===== config.mk =====
export PLATFORM = asap7
export DESIGN_NAME = imm_gen_fifo_flat
export DESIGN_NICKNAME = d
export VERILOG_FILES = /design/src/rtl/imm_gen_fifo_if.sv /design/src/rtl/imm_gen_fifo.sv /design/src/flat_wrapper.sv
export SDC_FILE = /design/constraint.sdc
export NUM_CORES = 1
export LEC_CHECK = 0
export BUFFER_PORTS_ARGS = -buffer_cell BUFx4_ASAP7_75t_R
export CORE_MARGIN = 1.5
export CORE_UTILIZATION = 50
export CORNER = TC
export DETAILED_ROUTE_END_ITERATION = 6
export GPL_TIMING_DRIVEN = 0
export PLACE_DENSITY = 0.79
export SYNTH_ARGS = -nofsm -noshare
export SYNTH_HDL_FRONTEND = slang
export SYNTH_SLANG_ARGS = --single-unit

===== constraint.sdc =====
# times in ps, capacitances in fF
create_clock -name clk -period 380 [get_ports clk]
set_clock_uncertainty 10 [all_clocks]
set_input_delay 76 -clock clk [delete_from_list [all_inputs] [get_ports clk]]
set_output_delay 76 -clock clk [all_outputs]
set_load 2 [all_outputs]

===== src/rtl/imm_gen_fifo_if.sv =====
// Handshake bundle for imm_gen_fifo: producer-side instruction words in,
// decoded immediates with tag and illegal flag out.
interface imm_gen_fifo_if #(
    parameter int XLEN  = 32,
    parameter int TAG_W = 8
);
    logic             in_valid;
    logic             in_ready;
    logic [31:0]      in_instr;
    logic [2:0]       in_imm_src;
    logic [TAG_W-1:0] in_tag;

    logic             out_valid;
    logic             out_ready;
    logic [XLEN-1:0]  out_imm;
    logic [TAG_W-1:0] out_tag;
    logic             out_illegal;

    modport master (
        output in_valid, in_instr, in_imm_src, in_tag, out_ready,
        input  in_ready, out_valid, out_imm, out_tag, out_illegal
    );

    modport slave (
        input  in_valid, in_instr, in_imm_src, in_tag, out_ready,
        output in_ready, out_valid, out_imm, out_tag, out_illegal
    );
endinterface


===== src/rtl/imm_gen_fifo.sv =====
// RISC-V immediate decoder feeding a DEPTH-entry circular FIFO of {imm, tag, illegal}.
// Define IMM_GEN_UTYPE_EN to decode in_imm_src=4 as U-type; otherwise it is illegal.
module imm_gen_fifo #(
    parameter int XLEN  = 32,
    parameter int DEPTH = 2,
    parameter int TAG_W = 8
) (
    input  logic                  clk,
    input  logic                  rst_n,
    input  logic                  flush,
    imm_gen_fifo_if.slave         bus,
    output logic [$clog2(DEPTH):0] count
);
    localparam int PW = $clog2(DEPTH);
    localparam logic [PW:0] FULL = (PW + 1)'(DEPTH);

    logic [31:0]      decImm32;
    logic             decIllegal;
    logic [XLEN-1:0]  decImm;

    logic [XLEN-1:0]  immMem_q [DEPTH];
    logic [TAG_W-1:0] tagMem_q [DEPTH];
    logic             illMem_q [DEPTH];

    logic [PW-1:0]    wrPtr_q, wrPtr_d;
    logic [PW-1:0]    rdPtr_q, rdPtr_d;
    logic [PW:0]      count_q, count_d;

    logic             push;
    logic             pop;
    logic             outValid;
    logic             unused_instr_bits;

    // Every format is first built as a 32-bit value sign-extended from instr[31].
    always_comb begin
        decImm32   = '0;
        decIllegal = 1'b0;
        case (bus.in_imm_src)
            3'd0: decImm32 = {{20{bus.in_instr[31]}}, bus.in_instr[31:20]};
            3'd1: decImm32 = {{20{bus.in_instr[31]}}, bus.in_instr[31:25], bus.in_instr[11:7]};
            3'd2: decImm32 = {{19{bus.in_instr[31]}}, bus.in_instr[31], bus.in_instr[7],
                              bus.in_instr[30:25], bus.in_instr[11:8], 1'b0};
            3'd3: decImm32 = {{11{bus.in_instr[31]}}, bus.in_instr[31], bus.in_instr[19:12],
                              bus.in_instr[20], bus.in_instr[30:21], 1'b0};
`ifdef IMM_GEN_UTYPE_EN
            3'd4: decImm32 = {bus.in_instr[31:12], 12'b0};
`endif
            default: decIllegal = 1'b1;
        endcase
    end

    assign decImm            = XLEN'($signed(decImm32));
    assign unused_instr_bits = ^bus.in_instr[6:0];

    assign bus.in_ready = (count_q < FULL) && !flush;
    assign outValid     = (count_q != '0);
    assign push         = bus.in_valid && bus.in_ready;
    assign pop          = outValid && bus.out_ready;

    always_comb begin
        wrPtr_d = wrPtr_q;
        rdPtr_d = rdPtr_q;
        count_d = count_q;
        if (flush) begin
            wrPtr_d = '0;
            rdPtr_d = '0;
            count_d = '0;
        end else begin
            if (push) wrPtr_d = wrPtr_q + 1'b1;
            if (pop)  rdPtr_d = rdPtr_q + 1'b1;
            case ({push, pop})
                2'b10:   count_d = count_q + 1'b1;
                2'b01:   count_d = count_q - 1'b1;
                default: count_d = count_q;
            endcase
        end
    end

    always_ff @(posedge clk or negedge rst_n) begin
        if (!rst_n) begin
            wrPtr_q <= '0;
            rdPtr_q <= '0;
            count_q <= '0;
        end else begin
            wrPtr_q <= wrPtr_d;
            rdPtr_q <= rdPtr_d;
            count_q <= count_d;
        end
    end

    // Payload storage is deliberately left out of reset; count gates its visibility.
    always_ff @(posedge clk) begin
        if (push) begin
            immMem_q[wrPtr_q] <= decImm;
            tagMem_q[wrPtr_q] <= bus.in_tag;
            illMem_q[wrPtr_q] <= decIllegal;
        end
    end

    assign bus.out_valid   = outValid;
    assign bus.out_imm     = outValid ? immMem_q[rdPtr_q] : '0;
    assign bus.out_tag     = outValid ? tagMem_q[rdPtr_q] : '0;
    assign bus.out_illegal = outValid ? illMem_q[rdPtr_q] : 1'b0;
    assign count           = count_q;
endmodule


===== src/flat_wrapper.sv =====
// flat-port wrapper written by rule: the top's interface ports become plain ports
module imm_gen_fifo_flat 
#(
    parameter int XLEN  = 32,
    parameter int DEPTH = 2,
    parameter int TAG_W = 8
)
  (clk, rst_n, flush, count, bus_in_valid, bus_in_instr, bus_in_imm_src, bus_in_tag, bus_out_ready, bus_in_ready, bus_out_valid, bus_out_imm, bus_out_tag, bus_out_illegal);
  imm_gen_fifo_if #(.XLEN(XLEN), .TAG_W(TAG_W)) bus_i ();
  input  logic clk;
  input  logic rst_n;
  input  logic flush;
  output logic [$clog2(DEPTH):0] count;
  input wire logic [$bits(bus_i.in_valid)-1:0] bus_in_valid;
  input wire logic [$bits(bus_i.in_instr)-1:0] bus_in_instr;
  input wire logic [$bits(bus_i.in_imm_src)-1:0] bus_in_imm_src;
  input wire logic [$bits(bus_i.in_tag)-1:0] bus_in_tag;
  input wire logic [$bits(bus_i.out_ready)-1:0] bus_out_ready;
  output wire logic [$bits(bus_i.in_ready)-1:0] bus_in_ready;
  output wire logic [$bits(bus_i.out_valid)-1:0] bus_out_valid;
  output wire logic [$bits(bus_i.out_imm)-1:0] bus_out_imm;
  output wire logic [$bits(bus_i.out_tag)-1:0] bus_out_tag;
  output wire logic [$bits(bus_i.out_illegal)-1:0] bus_out_illegal;
  assign bus_i.in_valid = bus_in_valid;
  assign bus_i.in_instr = bus_in_instr;
  assign bus_i.in_imm_src = bus_in_imm_src;
  assign bus_i.in_tag = bus_in_tag;
  assign bus_i.out_ready = bus_out_ready;
  assign bus_in_ready = bus_i.in_ready;
  assign bus_out_valid = bus_i.out_valid;
  assign bus_out_imm = bus_i.out_imm;
  assign bus_out_tag = bus_i.out_tag;
  assign bus_out_illegal = bus_i.out_illegal;
  imm_gen_fifo #(.XLEN(XLEN), .DEPTH(DEPTH), .TAG_W(TAG_W)) u_core (.clk(clk), .rst_n(rst_n), .flush(flush), .bus(bus_i), .count(count));
endmodule

# --- Word-level counts from Yosys, hierarchy flattened ---
# Memory sizes are Yosys's and may differ from the RTL's.
# Cells that the tools add are included.
op_classes:
  add_sub_neg: 4
  order_cmp: 1
  n_eq_ne: 5
  n_mux: 13
  reduce_logical: 10
op_table:
  columns: ["operator", "n"]
  rows:
  - ["$pmux 32 s4", 1]
  - ["$mux 32", 1]
  - ["$mux 1", 8]
  - ["$mux 8", 1]
  - ["$eq 3x2->1 const B", 2]
  - ["$reduce_bool 2->1", 3]
  - ["$pmux 2 s2", 1]
  - ["$reduce_or 4->1", 1]
  - ["$eq 3x1->1 const B", 1]
  - ["$logic_and 1x1->1", 3]
  - ["$logic_not 3->1", 1]
  - ["$reduce_bool 3->1", 1]
  - ["$add 1x1->1 const B", 2]
  - ["$add 2x1->2 const B", 1]
  - ["$eq 2x1->1 const B", 1]
  - ["$eq 2x2->1 const B", 1]
  - ["$lt 2x2->1 const B", 1]
  - ["$mux 2", 1]
  - ["$sub 2x1->2 const B", 1]
  - ["$logic_not 1->1", 1]
word_totals:
  reg_bits: 4
  ramBits: 82
  inputBits: 48
  output_inout_bits: 45
  wordCells: 39
  n_memories: 3
mem_list:
  columns: ["name", "words", "word_bits", "read_ports", "rd_clocked_by_memory_dff", "write_ports", "line_no", "rtl"]
  rows:
  - ["u_core.immMem_q", 2, 32, 1, 0, 1, "imm_gen_fifo.sv:21", "logic [XLEN-1:0] immMem_q [DEPTH];"]
  - ["u_core.tagMem_q", 2, 8, 1, 0, 1, "imm_gen_fifo.sv:22", "logic [TAG_W-1:0] tagMem_q [DEPTH];"]
  - ["u_core.illMem_q", 2, 1, 1, 0, 1, "imm_gen_fifo.sv:23", "logic illMem_q [DEPTH];"]

# --- Depth between registers and ports, before layout ---
# Gate-level depths: netlist of the first run.
depth:
  word_depth: 6
  ltp_mapped: 7
  mapped_depth_nobuf: 4

# --- Worst setup path before layout of the first run ---
# No wires, ideal clock.
synth_timing:
  path_type: "reg-to-output"
  start: "reg u_core.count_q[1], in the netlist u_core.count[1]"
  end: "out bus_out_imm[21]"
  arrival_time_ps: 217.3
  required_ps: 294.0
  path_slack_ps: 76.7
  path_stages_with_launch: 6
  path_buffers: 3
  path_cell_list: "DFFASRHQNx1 > BUFx6f > NAND2x1 > BUFx2 > OA211x2 > BUFx2"
synth_via:
  elab_chain_cells: 2
synth_lines:
  columns: ["item", "line_no", "rtl"]
  rows:
  - ["start: declaration", "imm_gen_fifo.sv:27", "logic [PW:0] count_q, count_d;"]
  - ["start signal: assignment", "imm_gen_fifo.sv:87", "count_q <= count_d;"]
  - ["$reduce_bool 2->1", "imm_gen_fifo.sv:56", "assign outValid = (count_q != '0);"]
  - ["net bus_out_valid", "flat_wrapper.sv:20", "output wire logic [$bits(bus_i.out_valid)-1:0] bus_out_valid;"]
  - ["$mux 32", "imm_gen_fifo.sv:101", "assign bus.out_imm = outValid ? immMem_q[rdPtr_q] : '0;"]
  - ["end: declaration", "flat_wrapper.sv:21", "output wire logic [$bits(bus_i.out_imm)-1:0] bus_out_imm;"]
# The timed path passes the listed nets, and every way through them passes these cells.

# --- Worst setup path after layout of the first run ---
layout_timing:
  start: "reg u_core.rdPtr_q"
  end: "out bus_out_imm[25]"
layout_via:
  elab_chain_cells: 2
layout_lines:
  columns: ["item", "line_no", "rtl"]
  rows:
  - ["start: declaration", "imm_gen_fifo.sv:26", "logic [PW-1:0] rdPtr_q, rdPtr_d;"]
  - ["start signal: assignment", "imm_gen_fifo.sv:86", "rdPtr_q <= rdPtr_d;"]
  - ["$mem_v2 2x32", null, null]
  - ["$mux 32", "imm_gen_fifo.sv:101", null]
# Every way passes these cells.

==> results of run 1 <==
==> flip-flops by register name, summed over array words and instances, names as in the netlist <==
signal / count
u_core.tagMem_q: 16
u_core.wrPtr_q: 1
u_core.illMem_q: 2
u_core.count: 2
u_core.immMem_q: 42
u_core.rdPtr_q: 1
==> cell type report <==
class / count / area, um^2
Fill cell: 531 / 31.29
Timing Repair Buffer: 90 / 9.083
Buffer: 35 / 3.543
Multi-Input combinational cell: 219 / 22.60
Clock buffer: 14 / 1.458
Inverter: 47 / 2.070
Tap cell: 70 / 2.041
Tie cell: 4 / 0.1750
Sequential cell: 64 / 19.01
Clock inverter: 1 / 0.07290
==> cells in the mapped netlist (2+ instances only) <==
master | number | area share [%]
DFFHQNx1_ASAP7_75t_R | 60 | 37
INVx1_ASAP7_75t_R | 46 | 4.3
NAND2x1_ASAP7_75t_R | 42 | 7.8
AND2x2_ASAP7_75t_R | 33 | 6.2
OA211x2_ASAP7_75t_R | 31 | 7.7
AO21x1_ASAP7_75t_R | 24 | 4.5
BUFx2_ASAP7_75t_R | 24 | 3.7
AO22x2_ASAP7_75t_R | 16 | 5.0
AND3x1_ASAP7_75t_R | 10 | 1.9
OA21x2_ASAP7_75t_R | 10 | 2.2
AOI21x1_ASAP7_75t_R | 9 | 2.2
NOR2x1_ASAP7_75t_R | 9 | 1.7
OAI22x1_ASAP7_75t_R | 8 | 2.5
OR2x2_ASAP7_75t_R | 8 | 1.5
BUFx6f_ASAP7_75t_R | 6 | 1.9
BUFx3_ASAP7_75t_R | 5 | 0.93
DFFASRHQNx1_ASAP7_75t_R | 4 | 3.2
OAI21x1_ASAP7_75t_R | 4 | 1.0
OR3x1_ASAP7_75t_R | 4 | 0.75
AND4x2_ASAP7_75t_R | 2 | 0.50
XNOR2x2_ASAP7_75t_R | 2 | 0.68
==> worst paths after layout <==
path / depth (start not counted) / slack, ps / end / from
setup / recovery: 6 / 10 / bus_out_imm[25] / u_core.rdPtr_q
hold / removal: 2 / 9 / u_core.count[1] / rst_n
setup reg to reg: 5 / 126 / u_core.immMem_q[1][2] / u_core.wrPtr_q
hold reg to reg: 1 / 41 / u_core.immMem_q[1][11] / u_core.immMem_q[1][11]
max in group asynchronous: 2 / 331 / u_core.wrPtr_q / rst_n
min in group clk: 2 / 28 / u_core.tagMem_q[0][6] / bus_in_tag[6]
==> cells by family (layout without fill, tap and decap cells) <==
logic type / count (synthesis) / count (layout) / synth area share, %
buffers and inverters: 83 / 187 / 11.51
other: 1 / 4 / 0.09331
AO/OA/AOI/OAI: 104 / 105 / 25.69
flip-flops: 64 / 64 / 40.56
AND/OR/NAND/NOR: 111 / 111 / 21.12
XOR/XNOR: 3 / 3 / 1.026
==> per-layer routing <==
layer  global-route usage [%]  part of all wire (%)  up-vias  wire (um)
M1                          -                     -     1404          -
M2                      17.27                    41     1868        423
M3                      14.46                    46      189        465
M4                      2.736                   8.4       48         86
M5                      3.065                   4.4        0         45
M6                          0                     0        0          0
M7                          0                     0        -          0
==> repair_timing <==
item / CTS / global route
hold buffers: 1 / 0
setup endpoints to repair: 12 / 31
setup buffers: 1 / 4
resized for setup: 5 / 4
hold endpoints to repair: 4 / 0
cloned: 1 / 0
pin swaps: 1 / 2
==> report_power, final <==
part	total (W)	internal, W	switching (W)	leakage [nW]
Sequential	0.000299	0.000273	0.0000264	14.3
Combinational	0.000206	0.000119	0.0000866	41.4
Clock	0.000134	0.0000648	0.0000693	1.82
==> metrics by stage <==
stage          setup slack (ps)  std cells  setup TNS (ps)  instance area (um^2)  utilization, %
2_1_floorplan             76.71        369               0                 47.01               -
3_3_place_gp              42.56        523               0                 57.62           63.08
3_5_place_dp              41.12        523               0                 57.62           63.08
4_1_cts                   4.123        540               0                 59.50           65.14
5_1_grt                  -1.459        544          -7.103                 60.06           65.75
6_report                  10.35        544               0                 60.06           65.75
==> flow_metrics.env, run 1 <==
export IMPL_critical_path_top_delay_family="buffers and inverters"
export IMPL_drt_first_iter_violations=124
export IMPL_max_freq_mhz=2705
export IMPL_critical_path_cell_chain="BUFx6f, BUFx12f, NAND2x1, OA211x2, BUFx2, BUFx4"
export IMPL_clock_sinks=64
export IMPL_ant_nets=0
export IMPL_timing_max_transition_violations_final=0
export IMPL_most_common_layout_cells="84 x BUFx4_ASAP7_75t_R, 60 x DFFHQNx1_ASAP7_75t_R, 46 x INVx1_ASAP7_75t_R"
export IMPL_total_setup_violations_reported_at_the_end_of_the_flow=0
export IMPL_syn_area_per_cell_um2=0.1281
export IMPL_outcome="finished clean"
export IMPL_global_route_overflow_total=0
export IMPL_timing_critical_path_arrival_ps=284
export IMPL_num_vias=3509
export IMPL_fin_nets=518
export IMPL_ctsHtreeMaxLevel=3
export IMPL_synth_cell_area_um2=46.88
export IMPL_die_width_um=12.68
export IMPL_path_class="reg -> out"
export IMPL_layout_worst_path_cycle_share_pct=97.28
export IMPL_timing_max_slew_rel_slack_pct=81.12
export IMPL_insertedDiodeCount=0
export IMPL_worstPathMaxFanout=10
export IMPL_tritoncts_num_buffers=9
export IMPL_gp_congestion=0.5150
export IMPL_final_min_clock_period_ps=369.6
export IMPL_yosys_register_bits=64
export IMPL_synth_top_flop_cell="DFFHQNx1_ASAP7_75t_R"
export IMPL_fp_coreArea_um2=91.34
export IMPL_drive_above_1_share_pct=52.74
export IMPL_worst_slew_pin_slew_ps=60.43
export IMPL_min_delay_path_class="in -> async"
export IMPL_hold_violations=0
export IMPL_clock_transition_at_path_regs_ps=32
export IMPL_numPortBuffers=84
export IMPL_synthesis_instances=366
export IMPL_die_h_um=12.68
export IMPL_layout_commonest_cell="BUFx4_ASAP7_75t_R"
export IMPL_number_of_global_route_vias_before_repair=3317
export IMPL_tritoncts="done"
export IMPL_ir_worst_vdd_v=0.003374
export IMPL_cap_viol_max_count=0
export IMPL_number_of_top_level_design_ports=93
export IMPL_power_total_w=0.0006388
export IMPL_dr_pass1_iters=2
export IMPL_crit_path_top_delay_cell="DFFASRHQNx1_ASAP7_75t_R"
export IMPL_gr_usage_all_layers_pct=7.664
export IMPL_pin_count_of_the_biggest_net_entering_global_routing=17
export IMPL_synth_sequential_area_ratio_pct=40.56
export IMPL_finalWirelength_mm=1.020
export IMPL_vias_per_cell=6.450
export IMPL_count_of_distinct_cell_types_in_the_synthesized_netlist=30
export IMPL_clk_root_buffer_cell="BUFx2_ASAP7_75t_R"
export IMPL_wire_length_of_the_first_global_routing_pass_mm=1.606
export IMPL_initial_util_pct=51.32
export IMPL_worst_path_buf_inv=4
export IMPL_insertion_delay_ps=62
export IMPL_capturing_element_type_of_the_critical_path="output port"
export IMPL_yosys_warnings=1
export IMPL_powerDensity_nw_per_um2=10640
export IMPL_num_rows=35
export IMPL_hold_slack_ps=8.815
export IMPL_area_growth_syn_to_layout_pct=28.12
export IMPL_p_leak_nw=57.50
export IMPL_timing_critical_path_slowest_cell_delay_ps=64
export IMPL_cts_max_path_buffers=2
export IMPL_start_kind="register"
export IMPL_avgRoutedWirePerCell_um=1.875
export IMPL_drc_violations_left=0
export IMPL_timing_critical_path_required_ps=294
export IMPL_async_reset_ff_share_pct=6.250
export IMPL_die_area_um2=160.8
export IMPL_dpl_hpwl_um=766.9
Power figures use the tool's default switching activity.
==> run 2, diff against run 1 <==
--- a/config.mk
+++ b/config.mk
@@ -6,12 +6,13 @@
 export NUM_CORES = 1
 export LEC_CHECK = 0
 export BUFFER_PORTS_ARGS = -buffer_cell BUFx4_ASAP7_75t_R
-export CORE_MARGIN = 1.5
 export CORE_UTILIZATION = 50
 export CORNER = TC
 export DETAILED_ROUTE_END_ITERATION = 6
 export GPL_TIMING_DRIVEN = 0
 export PLACE_DENSITY = 0.79
+export RECOVER_POWER = 100
+export REMOVE_ABC_BUFFERS = 1
 export SYNTH_ARGS = -nofsm -noshare
 export SYNTH_HDL_FRONTEND = slang
 export SYNTH_SLANG_ARGS = --single-unit
==> flow_metrics.env, run 2 (synthesis gave the netlist of run 1 again) <==
export IMPL_insertedDiodeCount=0
export IMPL_crit_path_end="bus_out_tag[3]"
export IMPL_timing_max_slew_rel_slack_pct=34.26
export IMPL_total_setup_violations_reported_at_the_end_of_the_flow=0
export IMPL_p_int_w=0.0004820
export IMPL_num_vias=3382
export IMPL_gr_usage_all_layers_pct=8.325
export IMPL_global_route_overflow_total=0
export IMPL_most_common_layout_cells="85 x BUFx4_ASAP7_75t_R, 60 x DFFHQNx1_ASAP7_75t_R, 46 x INVx1_ASAP7_75t_R"
export IMPL_num_rows=35
export IMPL_gp_congestion=0.5186
export IMPL_ant_nets=0
export IMPL_register_area_um2=19.01
export IMPL_number_of_global_route_vias_before_repair=3236
export IMPL_dpl_hpwl_um=614.2
export IMPL_fin_nets=494
export IMPL_netSwitchingPower_w=0.0001842
export IMPL_setup_ws_ps=15.06
export IMPL_min_delay_path_class="in -> async"
export IMPL_clk_root_buffer_cell="BUFx2_ASAP7_75t_R"
export IMPL_largest_register_ffs=42
export IMPL_max_freq_mhz=2740
export IMPL_area_of_the_multi_input_gates_um2=22.67
export IMPL_vias_per_cell=6.491
export IMPL_insertion_delay_ps=62
export IMPL_critPathLaunch="u_core.rdPtr_q"
export IMPL_drt_first_iter_violations=75
export IMPL_timing_max_transition_violations_final=0
export IMPL_area_growth_syn_to_layout_pct=24.94
export IMPL_capturing_element_type_of_the_critical_path="output port"
export IMPL_die_width_um=11.68
export IMPL_p_leak_nw=55.40
export IMPL_dr_pass1_iters=3
export IMPL_final_min_clock_period_ps=364.9
export IMPL_drc_violations_left=0
export IMPL_cts_max_path_buffers=2
export IMPL_final_setup_tns_ps=0
export IMPL_wire_length_of_the_first_global_routing_pass_mm=1.464
export IMPL_powerDensity_nw_per_um2=11380
export IMPL_worstPathMaxFanout=10
export IMPL_timing_reg2reg_worst_path_depth=6
export IMPL_seq_power_share_pct=44.8
export IMPL_number_of_top_level_design_ports=93
export IMPL_drive_above_1_share_pct=49.89
export IMPL_outcome="finished clean"
export IMPL_pin_count_of_the_biggest_net_entering_global_routing=26
export IMPL_clock_transition_at_path_regs_ps=34
export IMPL_combPwrFrac_pct=29.3
export IMPL_finalWirelength_um=911
export IMPL_die_area_um2=136.5
export IMPL_top_flop_regs="u_core.immMem_q: 42 flops, u_core.tagMem_q: 16 flops"
export IMPL_numPortBuffers=85
export IMPL_ir_worst_vdd_v=0.003353
export IMPL_grt_setup_unrepaired="no"
export IMPL_layout_commonest_cell="BUFx4_ASAP7_75t_R"
export IMPL_initial_util_pct=51.61
export IMPL_fp_coreArea_um2=90.83
export IMPL_layout_worst_path_cycle_share_pct=96.04
export IMPL_tritoncts_num_buffers=9
export IMPL_worst_r2r_setup_slack_ps=20
export IMPL_cap_viol_max_count=0
export IMPL_timing_critical_path_required_ps=294
export IMPL_regToRegStartpoint="u_core.count[1]"
export IMPL_die_h_um=11.68
export IMPL_avgRoutedWirePerCell_um=1.749
export IMPL_nFillCells=534
export IMPL_ctsHtreeMaxLevel=3
export IMPL_hold_violations=0
export IMPL_power_total_w=0.0006663
export IMPL_power_share_switching_pct=27.65
export IMPL_power_share_clock_pct=25.8
export IMPL_start_kind="register"
export IMPL_r2r_end="u_core.immMem_q[0][0]"
export IMPL_clock_sinks=64
export IMPL_worst_slew_pin_slew_ps=210.4
export IMPL_timing_critical_path_arrival_ps=279
export IMPL_top_register="u_core.immMem_q"
export IMPL_tritoncts="done"
export IMPL_path_class="reg -> out"
export IMPL_pre_cts_slack_ps=-20.17
run 2: power by group through the flow:
stage,Clock [W],Combinational [W],Sequential (W)
6_report,0.000172,0.000195,0.000299
5_1_grt,0.000179,0.000206,0.000302
4_1_cts,0.000173,0.000193,0.000299
3_5_place_dp,0,0.000189,0.000309
3_3_place_gp,0,0.000182,0.000313
2_1_floorplan,0,0.000130,0.000310
run 2: area by class of cell:
cell class	instances	area share, %
clock inverter	1	0.1743
multi-input combinational	220	38.71
clock buffer	15	3.386
tap	70	3.485
tie	4	0.2987
inverter	47	3.535
timing repair buffer	100	17.95
sequential	64	32.46
run 2: stage by stage:
step | hold slack [ps] | utilization [%] | cell area [um^2] | instances
final | 7.661 | 64.48 | 58.57 | 521
after global routing | 3.542 | 64.48 | 58.57 | 521
after CTS | 6.721 | 63.80 | 57.96 | 515
after detailed placement | 41.79 | 60.66 | 55.10 | 492
after global placement | 41.15 | 59.89 | 54.40 | 488
after floorplan | 40.16 | - | 43.68 | 333
run 2: critical path, stage by stage (launching register included):
cell                     delay [ps]
DFFASRHQNx1_ASAP7_75t_R          72
BUFx3_ASAP7_75t_R                28
BUFx12f_ASAP7_75t_R              19
BUFx6f_ASAP7_75t_R               20
NAND2x1_ASAP7_75t_R              10
OA211x2_ASAP7_75t_R              37
BUFx4_ASAP7_75t_R                28
run 2: worst min-delay path by stage:
stage | slack, ps | to | from
5_1_grt | 4 | u_core.count[0] | rst_n
6_report | 8 | u_core.count[0] | rst_n
4_1_cts | 7 | u_core.count[0] | rst_n
3_5_place_dp | 42 | u_core.immMem_q[1][11] | u_core.immMem_q[1][11]
3_3_place_gp | 41 | u_core.immMem_q[1][11] | u_core.immMem_q[1][11]
2_1_floorplan | 40 | u_core.immMem_q[1][11] | u_core.immMem_q[1][11]
run 2: repair_timing:
item,in CTS,in global routing
resized for setup,2,2
endpoints found under the setup margin,42,20
pin swaps,1,0
cloned,1,1
hold buffers,1,0
setup buffers,5,5
endpoints found under the hold margin,4,0
run 2: per-layer routing:
layer	up-vias	track usage (%)	wire length (um)
M1	1358	-	-
M2	1804	18.72	367
M3	169	15.82	422
M4	51	3.192	83
M5	0	3.122	37
M6	0	0	0
M7	-	0	0
==> run 3, diff against run 2 <==
--- a/config.mk
+++ b/config.mk
@@ -5,12 +5,13 @@
 export SDC_FILE = /design/constraint.sdc
 export NUM_CORES = 1
 export LEC_CHECK = 0
+export ABC_AREA = 1
 export BUFFER_PORTS_ARGS = -buffer_cell BUFx4_ASAP7_75t_R
 export CORE_UTILIZATION = 50
 export CORNER = TC
 export DETAILED_ROUTE_END_ITERATION = 6
 export GPL_TIMING_DRIVEN = 0
-export PLACE_DENSITY = 0.79
+export PLACE_DENSITY = 0.78
 export RECOVER_POWER = 100
 export REMOVE_ABC_BUFFERS = 1
 export SYNTH_ARGS = -nofsm -noshare
==> flow_metrics.env, run 3 <==
export IMPL_yosys_register_bits=64
export IMPL_cts_max_path_buffers=2
export IMPL_tritoncts="done"
export IMPL_hold_slack_ps=9.127
export IMPL_netlist_top_cells_area="DFFHQNx1_ASAP7_75t_R 35%, AOI21x1_ASAP7_75t_R 15%, NOR2x1_ASAP7_75t_R 8.8%"
export IMPL_insertedDiodeCount=0
export IMPL_dpl_hpwl_um=626.2
export IMPL_total_placed_instance_area_um2=57.08
export IMPL_synthTopCellsByCount="62 x AOI21x1_ASAP7_75t_R, 60 x DFFHQNx1_ASAP7_75t_R, 50 x NOR2x1_ASAP7_75t_R"
export IMPL_vias_per_cell=6.418
export IMPL_synth_sequential_area_ratio_pct=38.44
export IMPL_route_m3_wl_um=456
export IMPL_layout_worst_path_cycle_share_pct=99.44
export IMPL_worstPathMaxFanout=18
export IMPL_area_growth_syn_to_layout_pct=19.72
export IMPL_grt_setup_unrepaired="yes"
export IMPL_die_area_um2=142.7
export IMPL_dr_pass1_iters=2
export IMPL_insertion_delay_ps=61
export IMPL_top_register="u_core.immMem_q"
export IMPL_global_route_overflow_total=0
export IMPL_synthMostInstantiatedCell="AOI21x1_ASAP7_75t_R"
export IMPL_die_width_um=11.95
export IMPL_timing_critical_path_arrival_ps=292
export IMPL_min_delay_path_class="in -> async"
export IMPL_post_route_cell_area_um2=59.21
export IMPL_outcome="finished clean"
export IMPL_gp_congestion=0.4965
export IMPL_die_h_um=11.95
export IMPL_pin_count_of_the_biggest_net_entering_global_routing=55
export IMPL_fp_coreArea_um2=96.05
export IMPL_largest_register_ffs=42
export IMPL_synthesis_instances=391
export IMPL_drive_above_1_share_pct=33.48
export IMPL_timing_reg2reg_worst_path_depth=6
export IMPL_number_of_top_level_design_ports=93
export IMPL_worst_r2r_setup_slack_ps=25
export IMPL_final_min_clock_period_ps=377.9
export IMPL_route_m4_wl_um=107
export IMPL_clock_sinks=64
export IMPL_drt_first_iter_violations=85
export IMPL_layout_commonest_cell="BUFx4_ASAP7_75t_R"
export IMPL_r2r_end="u_core.immMem_q[0][4]"
export IMPL_max_freq_mhz=2646
export IMPL_cell_type_with_the_highest_aggregate_area_in_the_netlist="DFFHQNx1_ASAP7_75t_R"
export IMPL_capturing_element_type_of_the_critical_path="output port"
export IMPL_ctsHtreeMaxLevel=3
export IMPL_clock_transition_at_path_regs_ps=31
export IMPL_drc_violations_left=0
export IMPL_gr_usage_all_layers_pct=8.610
export IMPL_top_flop_regs="u_core.immMem_q: 42 flops, u_core.tagMem_q: 16 flops"
export IMPL_most_common_layout_cells="85 x BUFx4_ASAP7_75t_R, 62 x AOI21x1_ASAP7_75t_R, 60 x DFFHQNx1_ASAP7_75t_R"
export IMPL_wire_length_of_the_first_global_routing_pass_mm=1.549
export IMPL_hold_violations=0
export IMPL_num_vias=3472
export IMPL_path_class="reg -> out"
export IMPL_timing_critical_path_required_ps=294
export IMPL_wl_m2_um=371
export IMPL_yosys_warnings=1
export IMPL_ir_worst_vdd_v=0.006193
export IMPL_numPortBuffers=85
export IMPL_highest_layer="M5"
export IMPL_cap_viol_max_count=0
export IMPL_count_of_distinct_cell_types_in_the_synthesized_netlist=28
export IMPL_worst_slew_pin_slew_ps=161.6
export IMPL_initial_util_pct=51.49
export IMPL_ant_nets=0
export IMPL_post_synth_top_area_fraction_pct=35.38
export IMPL_clk_root_buffer_cell="BUFx2_ASAP7_75t_R"
export IMPL_synth_top_flop_cell="DFFHQNx1_ASAP7_75t_R"
export IMPL_async_reset_ff_share_pct=6.250
export IMPL_start_kind="register"
export IMPL_postLayoutCoreUtil_pct=61.64
export IMPL_regToRegStartpoint="u_core.count[1]"
export IMPL_final_setup_tns_ps=0
export IMPL_tritoncts_num_buffers=9
export IMPL_syn_area_per_cell_um2=0.1265
export IMPL_p_leak_nw=49.23
export IMPL_finalWirelength_um=975
export IMPL_powerDensity_nw_per_um2=18790
export IMPL_timing_max_transition_violations_final=0
export IMPL_number_of_global_route_vias_before_repair=3469
export IMPL_num_rows=36
export IMPL_synth_cell_area_um2=49.46
export IMPL_total_setup_violations_reported_at_the_end_of_the_flow=0
export IMPL_fin_nets=514
export IMPL_timing_max_slew_rel_slack_pct=49.51
export IMPL_avgRoutedWirePerCell_um=1.802
## run 3: cell types whose count changed after synthesis, sizes merged, moves of 15 or more
cell | previous run | this run
AOI21 | 9 | 62
NAND2 | 43 | 24
AND2 | 34 | 7
AO22 | 17 | 0
NOR2 | 9 | 53
AO21 | 24 | 39
OA211 | 31 | 5
## run 3: cells by family (layout without fill, tap and decap cells)
group	after synthesis	in the layout	synth area share, %
compound gates	142	142	30.93
simple gates	101	104	19.19
buf+inv	82	154	11.03
flops	64	64	38.44
other cells	1	4	0.08844
xor+xnor	1	1	0.3243
## run 3: final cells by class
class	count	area, um^2
Fill cell	541	36.84
Multi-Input combinational cell	247	25.33
Sequential cell	64	19.01
Timing Repair Buffer	92	9.375
Inverter	48	2.202
Tap cell	72	2.100
Clock buffer	13	0.9477
Tie cell	4	0.1750
Clock inverter	1	0.07290
## run 3: report_power, final
part	switching (W)	total (W)	internal [W]	leakage (nW)
clock network	0.0000655	0.000100	0.0000350	0.964
logic	0.000286	0.000589	0.000304	33.9
registers	0.0000567	0.000423	0.000366	14.4
## run 3: metrics by stage
stage / setup WS [ps] / total power (W) / std cells
floorplan: -152.3 / 0.0008328 / 360
global placement: -224.4 / 0.001005 / 517
detailed placement: -227.5 / 0.001011 / 517
CTS: -8.719 / 0.001120 / 539
global route: -12.29 / 0.001158 / 541
finish: 2.131 / 0.001113 / 541
## run 3: worst max path at each step
stage | startpoint | endpoint | slack (ps) | cells after the start
final | u_core.rdPtr_q | bus_out_imm[0] | 2 | 5
after global routing | u_core.rdPtr_q | bus_out_imm[24] | -12 | 5
after CTS | u_core.count[1] | u_core.immMem_q[1][11] | -9 | 6
after detailed placement | u_core.rdPtr_q | bus_out_imm[24] | -227 | 4
after global placement | u_core.rdPtr_q | bus_out_imm[25] | -224 | 4
after floorplan | u_core.rdPtr_q | bus_out_imm[20] | -152 | 3
## run 3: critical path, stage by stage, from the launching register on
cell and delay, ps:
DFFASRHQNx1_ASAP7_75t_R 74, BUFx5_ASAP7_75t_R 43, BUFx6f_ASAP7_75t_R 34, NAND2x1_ASAP7_75t_R 11
OA211x2_ASAP7_75t_R 38, BUFx4_ASAP7_75t_R 28
## run 3: layer usage
layer / up-vias / track usage, %
M7: - / 0
M6: 0 / 0
M5: 0 / 2.740
M4: 45 / 3.825
M3: 178 / 16.75
M2: 1845 / 18.97
M1: 1404 / -
## run 3: repair_timing
item / CTS / global route
endpoints found under the hold margin: 4 / 0
hold buffers: 1 / 0
pin swaps: 2 / 2
setup buffers: 6 / 0
gates cloned: 1 / 2
endpoints found under the setup margin: 70 / 45
gates resized for setup: 3 / 3
